$ cat src/rtl/sort_stream_adapter.sv
// Stream-to-block adapter around an external parallel sorter: collects SIZE
// elements, waits SORT_LATENCY cycles for the sorter, then replays its result.
module sort_stream_adapter #(
  parameter int VALUE_BITS   = 8,
  parameter int DEPTH        = 3,
  parameter int SORT_LATENCY = 1,
  localparam int SIZE        = 1 << DEPTH
) (
  input  logic                                clk,
  input  logic                                rst_n,
  input  logic                                s_valid,
  output logic                                s_ready,
  input  logic [VALUE_BITS-1:0]               s_data,
  output logic                                m_valid,
  input  logic                                m_ready,
  output logic [VALUE_BITS-1:0]               m_data,
  output logic                                m_last,
  output logic [SIZE-1:0][VALUE_BITS-1:0]     sort_in,
  input  logic [SIZE-1:0][VALUE_BITS-1:0]     sort_out
);

  localparam int CW = $clog2(SIZE) + 1;
  localparam int WW = $clog2(SORT_LATENCY + 1) + 1;

  typedef enum logic [1:0] {FILL = 2'd0, WAIT = 2'd1, DRAIN = 2'd2} state_t;

  state_t                             state_q, state_d;
  logic [CW-1:0]                      cnt_q, cnt_d;
  logic [CW-1:0]                      idx_q, idx_d;
  logic [WW-1:0]                      wcnt_q, wcnt_d;
  logic [SIZE-1:0][VALUE_BITS-1:0]    sort_in_q, sort_in_d;
  logic [SIZE-1:0][VALUE_BITS-1:0]    obuf_q, obuf_d;
  logic                               s_ready_q, s_ready_d;
  logic                               m_valid_q, m_valid_d;
  logic [VALUE_BITS-1:0]              m_data_q, m_data_d;
  logic                               m_last_q, m_last_d;

  // Next-state logic; outputs are derived from the next state so they are registered
  always_comb begin
    state_d   = state_q;
    cnt_d     = cnt_q;
    idx_d     = idx_q;
    wcnt_d    = wcnt_q;
    sort_in_d = sort_in_q;
    obuf_d    = obuf_q;
    case (state_q)
      FILL: begin
        if (s_valid && s_ready_q) begin
          sort_in_d[cnt_q[DEPTH-1:0]] = s_data;
          cnt_d = cnt_q + CW'(1);
          if (cnt_q == CW'(SIZE - 1)) begin
            state_d = WAIT;
            wcnt_d  = WW'(0);
          end else begin
            state_d = FILL;
          end
        end else begin
          cnt_d = cnt_q;
        end
      end
      WAIT: begin
        if (wcnt_q == WW'(SORT_LATENCY)) begin
          obuf_d  = sort_out;
          idx_d   = CW'(0);
          wcnt_d  = WW'(0);
          state_d = DRAIN;
        end else begin
          wcnt_d = wcnt_q + WW'(1);
        end
      end
      DRAIN: begin
        if (m_valid_q && m_ready) begin
          if (idx_q == CW'(SIZE - 1)) begin
            idx_d   = CW'(0);
            cnt_d   = CW'(0);
            state_d = FILL;
          end else begin
            idx_d = idx_q + CW'(1);
          end
        end else begin
          idx_d = idx_q;
        end
      end
      default: begin
        state_d = FILL;
        cnt_d   = CW'(0);
        idx_d   = CW'(0);
        wcnt_d  = WW'(0);
      end
    endcase
    s_ready_d = (state_d == FILL);
    m_valid_d = (state_d == DRAIN);
    m_data_d  = obuf_d[idx_d[DEPTH-1:0]];
    m_last_d  = (state_d == DRAIN) && (idx_d == CW'(SIZE - 1));
  end

  // State and registered outputs
  always_ff @(posedge clk or negedge rst_n) begin
    if (!rst_n) begin
      state_q   <= FILL;
      cnt_q     <= CW'(0);
      idx_q     <= CW'(0);
      wcnt_q    <= WW'(0);
      sort_in_q <= '0;
      obuf_q    <= '0;
      s_ready_q <= 1'b0;
      m_valid_q <= 1'b0;
      m_data_q  <= '0;
      m_last_q  <= 1'b0;
    end else begin
      state_q   <= state_d;
      cnt_q     <= cnt_d;
      idx_q     <= idx_d;
      wcnt_q    <= wcnt_d;
      sort_in_q <= sort_in_d;
      obuf_q    <= obuf_d;
      s_ready_q <= s_ready_d;
      m_valid_q <= m_valid_d;
      m_data_q  <= m_data_d;
      m_last_q  <= m_last_d;
    end
  end

  assign s_ready = s_ready_q;
  assign m_valid = m_valid_q;
  assign m_data  = m_data_q;
  assign m_last  = m_last_q;
  assign sort_in = sort_in_q;

endmodule

$ cat config.mk
export PLATFORM = asap7
export DESIGN_NAME = sort_stream_adapter
export DESIGN_NICKNAME = d
export VERILOG_FILES = /design/src/rtl/sort_stream_adapter.sv
export SDC_FILE = /design/constraint.sdc
export NUM_CORES = 1
export LEC_CHECK = 0
export BUFFER_PORTS_ARGS = -buffer_cell BUFx3_ASAP7_75t_R
export CORE_ASPECT_RATIO = 0.7
export CORE_MARGIN = 1
export CORE_UTILIZATION = 51
export CORNER = BC
export CTS_BUF_LIST = BUFx16f_ASAP7_75t_R
export CTS_CLUSTER_DIAMETER = 8
export CTS_CLUSTER_SIZE = 30
export DETAILED_ROUTE_END_ITERATION = 8
export HOLD_SLACK_MARGIN = 6.0
export PLACE_DENSITY_LB_ADDON = 0.3
export REMOVE_ABC_BUFFERS = 1
export SYNTH_ARGS = -nofsm -noshare
export SYNTH_HDL_FRONTEND = slang
export SYNTH_SLANG_ARGS = --single-unit
$ cat constraint.sdc
# times in ps, capacitances in fF
create_clock -name clk -period 230 [get_ports clk]
set_clock_uncertainty 20 [all_clocks]
set_input_delay 11.5 -clock clk [delete_from_list [all_inputs] [get_ports clk]]
set_output_delay 11.5 -clock clk [all_outputs]
set_load 10 [all_outputs]
==> results.toml, run 1 <==
[outcome]
status = "complete, but fails checks"
violations = "setup timing"

[route]
wl_mm = 2.90
drtIter0Drc = 299
wl_per_cell_um = 2.01
ant_nets = 0
avgViaCountPerCell = 6.62
drcViolationCount = 0
dr.pass1.iters = 4
vias = 9557

[placement]
io_buffers = 150
dpl_cell_area_um2 = 130
post-place-ws_ps = -21.5
hpwl_mm = 1.62
dp_cells = 1095
gp_congestion = 0.553

[min_path]
min_path_type = "in -> reg"
holdPathStages = 6

[cells_and_area]
finalNonFillerCells = 1444
layout-drive-gt1-share_pct = 54.9
syn2layout_area_growth_pct = 54.7
finish.utilization_pct = 79.9
fin_nets = 1419
finalInstanceArea_um2 = 163
n_antenna_cell = 0

[run]
cap_violations = 0

[clock_tree]
clock-sinks = 150
cts_buffers = 17
clockRootBuffer = "BUFx16f"
clk_latency_ps = 48
cts_max_level = 4
cts_buffer_depth = 2
cts.clk_slew.worst_paths_ps = 13
cts_tree = "done"

[sta]
finalWorstSetupSlack_ps = -23.2
max_freq_ghz = 3.95
rsz0062_at_grt = "yes"
finalSetupTns_ps = -155
worst_pin_slew_ps = 125
period_share_pct = 110
hold_ws_ps = 6.53
hold_viol_final = 0
slew_violations = 0
period_minus_slack_ps = 253
max-slew-margin-rel_pct = 60.9
setup_viol_count_final = 9

[worst_setup_path]
worstPathArrival_ps = 263
start_kind = "flop"
path_class = "reg -> reg"
path_cells = "BUFx3, INVx5, OR4x2, BUFx6f, BUFx12f, NAND2x1, OA211x2, OA33x2, OA211x2"
reg2regPathDepth = 9
crit_required_ps = 240
max_stage_delay_ps = 38
crit_fanout = 16
cp-end-kind = "flop"
cpMostUsedCell = "OA211x2"
slowest_stage = "DFFASRHQNx1"

[synthesis]
synth-main-ff-cell = "DFFASRHQNx1"
syn_area_per_cell_um2 = 0.151
ys_types = 30
synth_seq_area_share_pct = 54.1
yosys.area.top_type_share_pct = 54.1
synth_area_leader_cell = "DFFASRHQNx1"
ys_warn_count = 1
synthTopCellsByArea = "DFFASRHQNx1, OA21x2, OA211x2, AO21x1, NAND2x1"
syn_area_um2 = 105
yosys_register_bits = 150
ys_top_cells_by_count = "DFFASRHQNx1, INVx1, OA21x2"
synth_cells = 695
synth.most_common_cell = "DFFASRHQNx1"
async_flop_share_pct = 100

[power]
power.density_nw_per_um2 = 25100
total_power_mw = 4.08
leakage_nw = 102
ir_worst_vdd_mv = 10.3

[die]
die_w_um = 19.2
core_um2 = 203
fp-row-count = 44
num_io_pins = 151
die-area_um2 = 268
die_h_um = 14.0
initial_core_util_pct = 51.7

[global_routing]
grt_pass1_wl_mm = 4.15
overflow = 0
grt_start_max_net_pins = 39
grtUsageTotal_pct = 12.1
grt_pass1_vias = 8502
routing by layer:
metal  global-route usage (%)  routed length [µm]  part of all wire, %
M7                          0                   0                    0
M6                          0                   0                    0
M5                       3.57                 119                  4.1
M4                       3.01                 367                   13
M3                       24.3                1440                   50
M2                       28.5                 971                   33
report_power, final:
part / switching, mW / internal, mW
Clock: 0.481 / 0.711
Sequential: 0.116 / 0.936
Combinational: 1.03 / 0.805
worst max-delay path, delay by kind of cell, from the launching register on:
kind,cells,cell delay [ps]
AO/OA/AOI/OAI,3,60
buffers and inverters,4,63
flip-flops,1,38
AND/OR/NAND/NOR,2,48
registers in the layout, indices dropped and copies added, names as in the netlist:
name	flops
obuf_q	64
sort_in	64
m_data	8
cnt_q	4
idx_q	4
wcnt_q	2
m_last	1
m_valid	1
s_ready	1
state_q	1
final cells by class:
class	instances	area [µm²]
timing repair buffer	526	44.5
clock buffer	17	5.45
clock inverter	15	1.47
fill	851	40.8
tie	150	6.56
tap	88	2.57
multi-input combinational	409	41.2
inverter	89	3.99
sequential	150	56.9
path summary, 6_finish.rpt:
kind,startpoint,end,slack (ps)
worst max-delay path,m_valid,m_data[7],-23
worst min-delay path,sort_out[41],obuf_q[41],7
worst max register to register,m_valid,m_data[7],-23
max in group asynchronous,rst_n,sort_in[56],108
worst min register to register,obuf_q[25],obuf_q[25],28
min in group asynchronous,rst_n,obuf_q[45],7
placed cells by master, fill, tap and decap left out, types with 4 or more instances in the layout:
| cell type | instances |
|---|---|
| BUFx2 | 302 |
| BUFx3 | 188 |
| DFFASRHQNx1 | 150 |
| TIEHIx1 | 150 |
| INVx1 | 87 |
| OA21x2 | 86 |
| AO21x1 | 82 |
| NAND2x1 | 68 |
| OA211x2 | 66 |
| NOR2x1 | 50 |
| BUFx6f | 22 |
| BUFx16f | 17 |
| OR3x1 | 10 |
| OA33x2 | 8 |
| BUFx12f | 8 |
| INVx5 | 6 |
| BUFx4f | 6 |
| NAND2x2 | 5 |
| INVx2 | 4 |
| AND3x1 | 4 |
| INVx4 | 4 |
cells by family (layout without fill, tap and decap cells):
| group | Yosys count | in the layout | synth area share (%) |
|---|---|---|---|
| AO/OA/AOI/OAI | 250 | 250 | 24.8 |
| buffers and inverters | 135 | 647 | 7.44 |
| flip-flops | 150 | 150 | 54.1 |
| other | 1 | 150 | 0.0416 |
| AND/OR/NAND/NOR | 159 | 159 | 13.6 |
what timing repair did:
item                                    CTS  global route
hold buffers                            227            75
cloned                                    3             3
endpoints found under the setup margin   37            48
pin swaps                                 9            13
endpoints found under the hold margin   296            67
setup buffers                             3             6
resized for setup                        16            33
(Power assumes the default switching activity.)
==> inputs of run 2 (changes only) <==
--- a/config.mk
+++ b/config.mk
@@ -7,7 +7,6 @@
 export LEC_CHECK = 0
 export BUFFER_PORTS_ARGS = -buffer_cell BUFx3_ASAP7_75t_R
 export CORE_ASPECT_RATIO = 0.7
-export CORE_MARGIN = 1
 export CORE_UTILIZATION = 51
 export CORNER = BC
 export CTS_BUF_LIST = BUFx16f_ASAP7_75t_R
@@ -20,3 +19,4 @@
 export SYNTH_ARGS = -nofsm -noshare
 export SYNTH_HDL_FRONTEND = slang
 export SYNTH_SLANG_ARGS = --single-unit
+export TNS_END_PERCENT = 30
==> constraint.sdc (replaced) <==
# times in ps, capacitances in fF
create_clock -name clk -period 230 [get_ports clk]
set_clock_uncertainty 20 [all_clocks]
set_input_delay 11.5 -clock clk [delete_from_list [all_inputs] [get_ports clk]]
set_output_delay 11.5 -clock clk [all_outputs]
set_load 1 [all_outputs]
==> run 2 against run 1 <==
  * The run still ends with setup timing unresolved
  * Non-clock buffer count shrank 4
  * Worst setup slack lost 2.8 ps
  * Sequential power is essentially flat
  * Cell area is 0.60% lower
  * Critical endpoint is now m_data[6]
  * Largest cell class unchanged
  * Largest power group unchanged
==> results.toml, run 2 (synthesized netlist as in run 1, its figures left out) <==
[outcome]
status = "complete, but fails checks"
violations = "setup timing"

[cells_and_area]
finish.utilization_pct = 79.5
fin_nets = 1415
finalNonFillerCells = 1440
n_antenna_cell = 0
final_common_cell = "BUFx2"
layout-drive-gt1-share_pct = 54.4
final_cell_mix = "BUFx2, BUFx3, DFFASRHQNx1, TIEHIx1, INVx1"
syn2layout_area_growth_pct = 53.8

[route]
dr.pass1.iters = 4
m2_length_um = 974
vias = 9511
ant_nets = 0
wl_m3_mm = 1.45
avgViaCountPerCell = 6.60
dr_wl_m4_um = 347
drcViolationCount = 0
drtIter0Drc = 274
wl_per_cell_um = 2.00
wl_mm = 2.88
highest_layer = "M5"

[clock_tree]
cts_tree = "done"
cts_buffer_depth = 2
cts_max_level = 4
clock-sinks = 150
clockRootBuffer = "BUFx16f"
cts_buffers = 17
clk_latency_ps = 48
cts.clk_slew.worst_paths_ps = 12

[run]
cap_violations = 0

[power]
p_clk_share_pct = 32.8
p_sw_share_pct = 33.4
power.internal_mw = 2.42
power.density_nw_per_um2 = 22500
comb_power_share_pct = 38.3
ir_worst_vdd_mv = 9.86
p_seq_share_pct = 28.9
p_sw_mw = 1.21
leakage_nw = 100

[die]
num_io_pins = 151
initial_core_util_pct = 51.7
die_h_um = 14.0
core_um2 = 203
die-area_um2 = 268
fp-row-count = 44
die_w_um = 19.2

[worst_setup_path]
start_kind = "flop"
max_stage_delay_ps = 38
cp_num_cells = 8
cp-end-kind = "flop"
cp.buffers_inverters = 3
crit_required_ps = 250
crit_fanout = 32
cpMostUsedCell = "OA211x2"
reg2regPathDepth = 8
path_cells = "BUFx3, INVx5, AND4x1, NOR3x2, BUFx12f, OA211x2, OA33x2, OA211x2"
crit_family = "compound AO/OA/AOI/OAI gates"
worstPathArrival_ps = 276
slowest_stage = "DFFASRHQNx1"
path_class = "reg -> reg"

[sta]
rsz0062_at_grt = "yes"
setup_viol_count_final = 9
max-slew-margin-rel_pct = 60.7
finalWorstSetupSlack_ps = -26.0
hold_viol_final = 0
finalSetupTns_ps = -176
max_freq_ghz = 3.91
period_share_pct = 111
worst_pin_slew_ps = 126
hold_ws_ps = 6.95
period_minus_slack_ps = 256
slew_violations = 0

[min_path]
min_path_type = "in -> reg"
holdPathStages = 6

[placement]
gp_congestion = 0.553
dp_cells = 1095
hpwl_mm = 1.62
io_buffers = 150

[global_routing]
grt_pass1_vias = 8502
grt_start_max_net_pins = 39
grtUsageTotal_pct = 12.1
overflow = 0
grt_pass1_wl_mm = 4.15
run 2: metrics by stage:
| stage | cell area, µm² | power [mW] | setup slack [ps] |
|---|---|---|---|
| 2_1_floorplan | 108 | 1.79 | -204 |
| 3_3_place_gp | 130 | 2.30 | -18.4 |
| 3_5_place_dp | 130 | 2.31 | -21.5 |
| 4_1_cts | 155 | 3.57 | -17.4 |
| 5_1_grt | 162 | 3.73 | -29.4 |
| 6_report | 162 | 3.63 | -26.0 |
run 2: repair_timing:
| item | 4_1_cts | 5_1_grt |
|---|---|---|
| hold endpoints to repair | 296 | 67 |
| hold buffers | 227 | 75 |
| gates resized for setup | 16 | 17 |
| gates cloned | 3 | 1 |
| setup endpoints to repair | 37 | 48 |
| setup buffers | 3 | 4 |
| pin swaps | 9 | 12 |
run 2: cell type report:
class | instances | area, µm²
inverters | 89 | 3.99
clock inverters | 15 | 1.47
flip-flops and latches | 150 | 56.9
well taps | 88 | 2.57
repair buffers | 522 | 43.8
fillers | 871 | 41.8
multi-input cells | 409 | 40.8
clock buffers | 17 | 5.45
tie cells | 150 | 6.56
run 2: metal layers:
metal / vias to the layer above / GRT usage, %
M6: 0 / 0
M3: 718 / 24.3
M7: - / 0
M4: 123 / 3.01
M1: 3484 / -
M2: 5186 / 28.5
M5: 0 / 3.57
run 2: tightest hold or removal path, delay by kind of cell:
kind                   cells  cell delay (ps)
buffers and inverters      5               60
AO/OA/AOI/OAI              1               16
run 2: worst paths after layout:
path	from	to	slack, ps
worst max register to register	m_valid	m_data[6]	-26
worst min register to register	obuf_q[25]	obuf_q[25]	28
worst min-delay path	sort_out[57]	obuf_q[57]	7
min in group asynchronous	rst_n	obuf_q[28]	8
worst max-delay path	m_valid	m_data[6]	-26
max in group asynchronous	rst_n	sort_in[56]	109
run 2: power groups by stage:
stage / registers [mW] / clock network [mW] / logic (mW)
after floorplan: 1.06 / 0 / 0.737
after global placement: 1.06 / 0 / 1.23
after detailed placement: 1.06 / 0 / 1.24
after CTS: 1.05 / 1.20 / 1.33
after global routing: 1.06 / 1.22 / 1.45
final: 1.05 / 1.19 / 1.39
==> inputs of run 3 (changes only) <==
--- a/config.mk
+++ b/config.mk
@@ -5,6 +5,7 @@
 export SDC_FILE = /design/constraint.sdc
 export NUM_CORES = 1
 export LEC_CHECK = 0
+export ABC_AREA = 1
 export BUFFER_PORTS_ARGS = -buffer_cell BUFx3_ASAP7_75t_R
 export CORE_ASPECT_RATIO = 0.7
 export CORE_UTILIZATION = 51
==> run 3 against run 2 <==
  * The flow still finishes with violations (setup timing)
  * Largest power group unchanged
  * Critical path type unchanged
  * Wire length up 9.6%
  * Total power up 14%
  * Critical path depth up 2
  * Global-route usage up 0.25 points
  * First-iteration DRC count down 20%
  * Maximum frequency up 2.1%
  * Synthesized area up 8.3%
  * Worst setup slack better by 5.2 ps
  * Cell area up 6.8%
==> results.toml, run 3 <==
[sta]
period_share_pct = 109
finalWorstSetupSlack_ps = -20.8
hold_viol_final = 0
setup_viol_count_final = 24
worst_pin_slew_ps = 102
max-slew-margin-rel_pct = 68.1
slew_violations = 0
max_freq_ghz = 3.99
rsz0062_at_grt = "yes"
period_minus_slack_ps = 251

[route]
wl_m3_mm = 1.55
dr.pass1.iters = 4
drtIter0Drc = 220
avgViaCountPerCell = 6.45
vias = 10100
drcViolationCount = 0
ant_nets = 0
dr_wl_m4_um = 466
wl_mm = 3.16
m2_length_mm = 1.02
wl_per_cell_um = 2.01

[worst_setup_path]
crit_fanout = 6
cp-end-kind = "flop"
reg2reg_from = "m_valid"
path_class = "reg -> reg"
max_stage_delay_ps = 54
r2r_slack_ps = -21
worstPathArrival_ps = 259
crit_required_ps = 238
reg2regPathDepth = 10
start_kind = "flop"
regToRegEndpoint = "m_data[5]"
endpoint = "m_data[5]"
slowest_stage = "DFFASRHQNx1"
startpoint = "m_valid"
path_cells = "BUFx6f, NOR2x2, OAI21x1, NOR2x1, NOR2x2, BUFx6f, NAND2x1, AOI21x1, OAI21x1, NAND2x1"

[synthesis]
yosys.area.top_type_share_pct = 50.0
synth-main-ff-cell = "DFFASRHQNx1"
ys_top_cells_by_count = "DFFASRHQNx1, INVx1, AO21x1"
ys_warn_count = 1
synth.most_common_cell = "DFFASRHQNx1"
syn_area_per_cell_um2 = 0.142
synth_seq_area_share_pct = 50.0
synthTopCellsByArea = "DFFASRHQNx1, OAI21x1, AO21x1, NOR2x1, NAND2x1"
synth_cells = 799
ys_types = 22
synth_area_leader_cell = "DFFASRHQNx1"
async_flop_share_pct = 100
syn_area_um2 = 114
yosys_register_bits = 150

[global_routing]
grt_start_max_net_pins = 29
grt_pass1_vias = 8960
overflow = 0
grtUsageTotal_pct = 12.4
grt_pass1_wl_mm = 4.51

[cells_and_area]
layout-drive-gt1-share_pct = 41.5
final_common_cell = "BUFx2"
fin_nets = 1541
syn2layout_area_growth_pct = 51.7
multiInputGateArea_um2 = 47.9
regArea_um2 = 56.9
fill_cells = 959
n_antenna_cell = 0
final_cell_mix = "BUFx2, BUFx3, DFFASRHQNx1, TIEHIx1, INVx1"

[run]
cap_violations = 0

[power]
power.internal_mw = 2.51
comb_power_share_pct = 45.2
power.density_nw_per_um2 = 24100
p_seq_share_pct = 25.3
p_clk_share_pct = 29.5
ir_worst_vdd_mv = 12.8
p_sw_mw = 1.65
total_power_mw = 4.15
leakage_nw = 112
p_sw_share_pct = 39.7

[placement]
hpwl_mm = 1.79
gp_congestion = 0.573
io_buffers = 150
post-place-ws_ps = -4.89

[clock_tree]
clockRootBuffer = "BUFx16f"
clk_latency_ps = 53
cts_tree = "done"
cts_buffer_depth = 2
cts.clk_slew.worst_paths_ps = 10
cts_max_level = 4
clock-sinks = 150
cts_buffers = 17

[outcome]
status = "complete, but fails checks"
violations = "setup timing"

[min_path]
min_path_type = "in -> reg"

[die]
fp-row-count = 45
die-area_um2 = 288
die_h_um = 14.5
num_io_pins = 151
initial_core_util_pct = 52.6
die_w_um = 19.9
core_um2 = 217
## run 3: worst min-delay path by stage
stage | start | to | slack, ps | depth (start not counted)
after CTS | sort_out[58] | obuf_q[58] | -35 | 3
after detailed placement | sort_out[52] | obuf_q[52] | 6 | 3
after floorplan | rst_n | cnt_q[0] | -25 | 0
final | sort_out[63] | obuf_q[63] | 9 | 6
after global routing | sort_out[63] | obuf_q[63] | 6 | 6
after global placement | sort_out[52] | obuf_q[52] | 6 | 3
## run 3: layer usage
layer,up-vias,global-route usage (%),part of all wire (%)
M1,3705,-,-
M2,5406,30.0,32
M3,861,24.3,49
M4,145,3.65,15
M5,2,2.97,4.0
M6,0,0,0.032
M7,-,0,0
## run 3: kinds of logic (layout without fill, tap and decap cells)
| group | Yosys count | count (layout) | share of synthesized area (%) |
|---|---|---|---|
| compound gates | 258 | 258 | 23.3 |
| other cells | 1 | 150 | 0.0384 |
| xor+xnor | 1 | 1 | 0.141 |
| simple gates | 207 | 207 | 17.8 |
| flops | 150 | 150 | 50.0 |
| buf+inv | 182 | 712 | 8.72 |
## run 3: final cells by class
type,count,area share (%)
Sequential cell,150,32.9
Multi-Input combinational cell,466,27.8
Timing Repair Buffer,547,26.2
Clock inverter,15,1.22
Tie cell,150,3.80
Tap cell,90,1.52
Clock buffer,17,3.16
Inverter,133,3.46
## run 3: metrics by stage
stage	utilization, %	setup TNS [ps]	instance area, µm²	instances	hold slack [ps]
2_1_floorplan	-	-13991	116	899	-25.4
3_3_place_gp	64.0	-0.284	139	1195	6.14
3_5_place_dp	64.0	-18.1	139	1195	6.10
4_1_cts	76.0	-76.5	165	1478	-34.6
5_1_grt	79.7	-368	173	1568	6.38
6_report	79.7	-165	173	1568	9.15
## run 3: power groups by stage
stage	clock network, mW	registers [mW]	logic [mW]
floorplan	0	1.07	1.28
global placement	0	1.07	1.63
detailed placement	0	1.07	1.64
CTS	1.23	1.05	1.75
global route	1.26	1.05	1.95
finish	1.23	1.05	1.88
## run 3: worst max-delay path, delay by kind of cell (launching register included)
family,cells,cell delay [ps]
AO/OA/AOI/OAI,3,30
buffers and inverters,2,41
flip-flops,1,54
AND/OR/NAND/NOR,5,77
## run 3: what timing repair did
action | in CTS | in global routing
setup endpoints to repair | 9 | 51
setup buffers | 3 | 14
pin swaps | 2 | 15
hold buffers | 247 | 74
gates resized for setup | 5 | 27
hold endpoints to repair | 272 | 60
gates cloned | 1 | 2
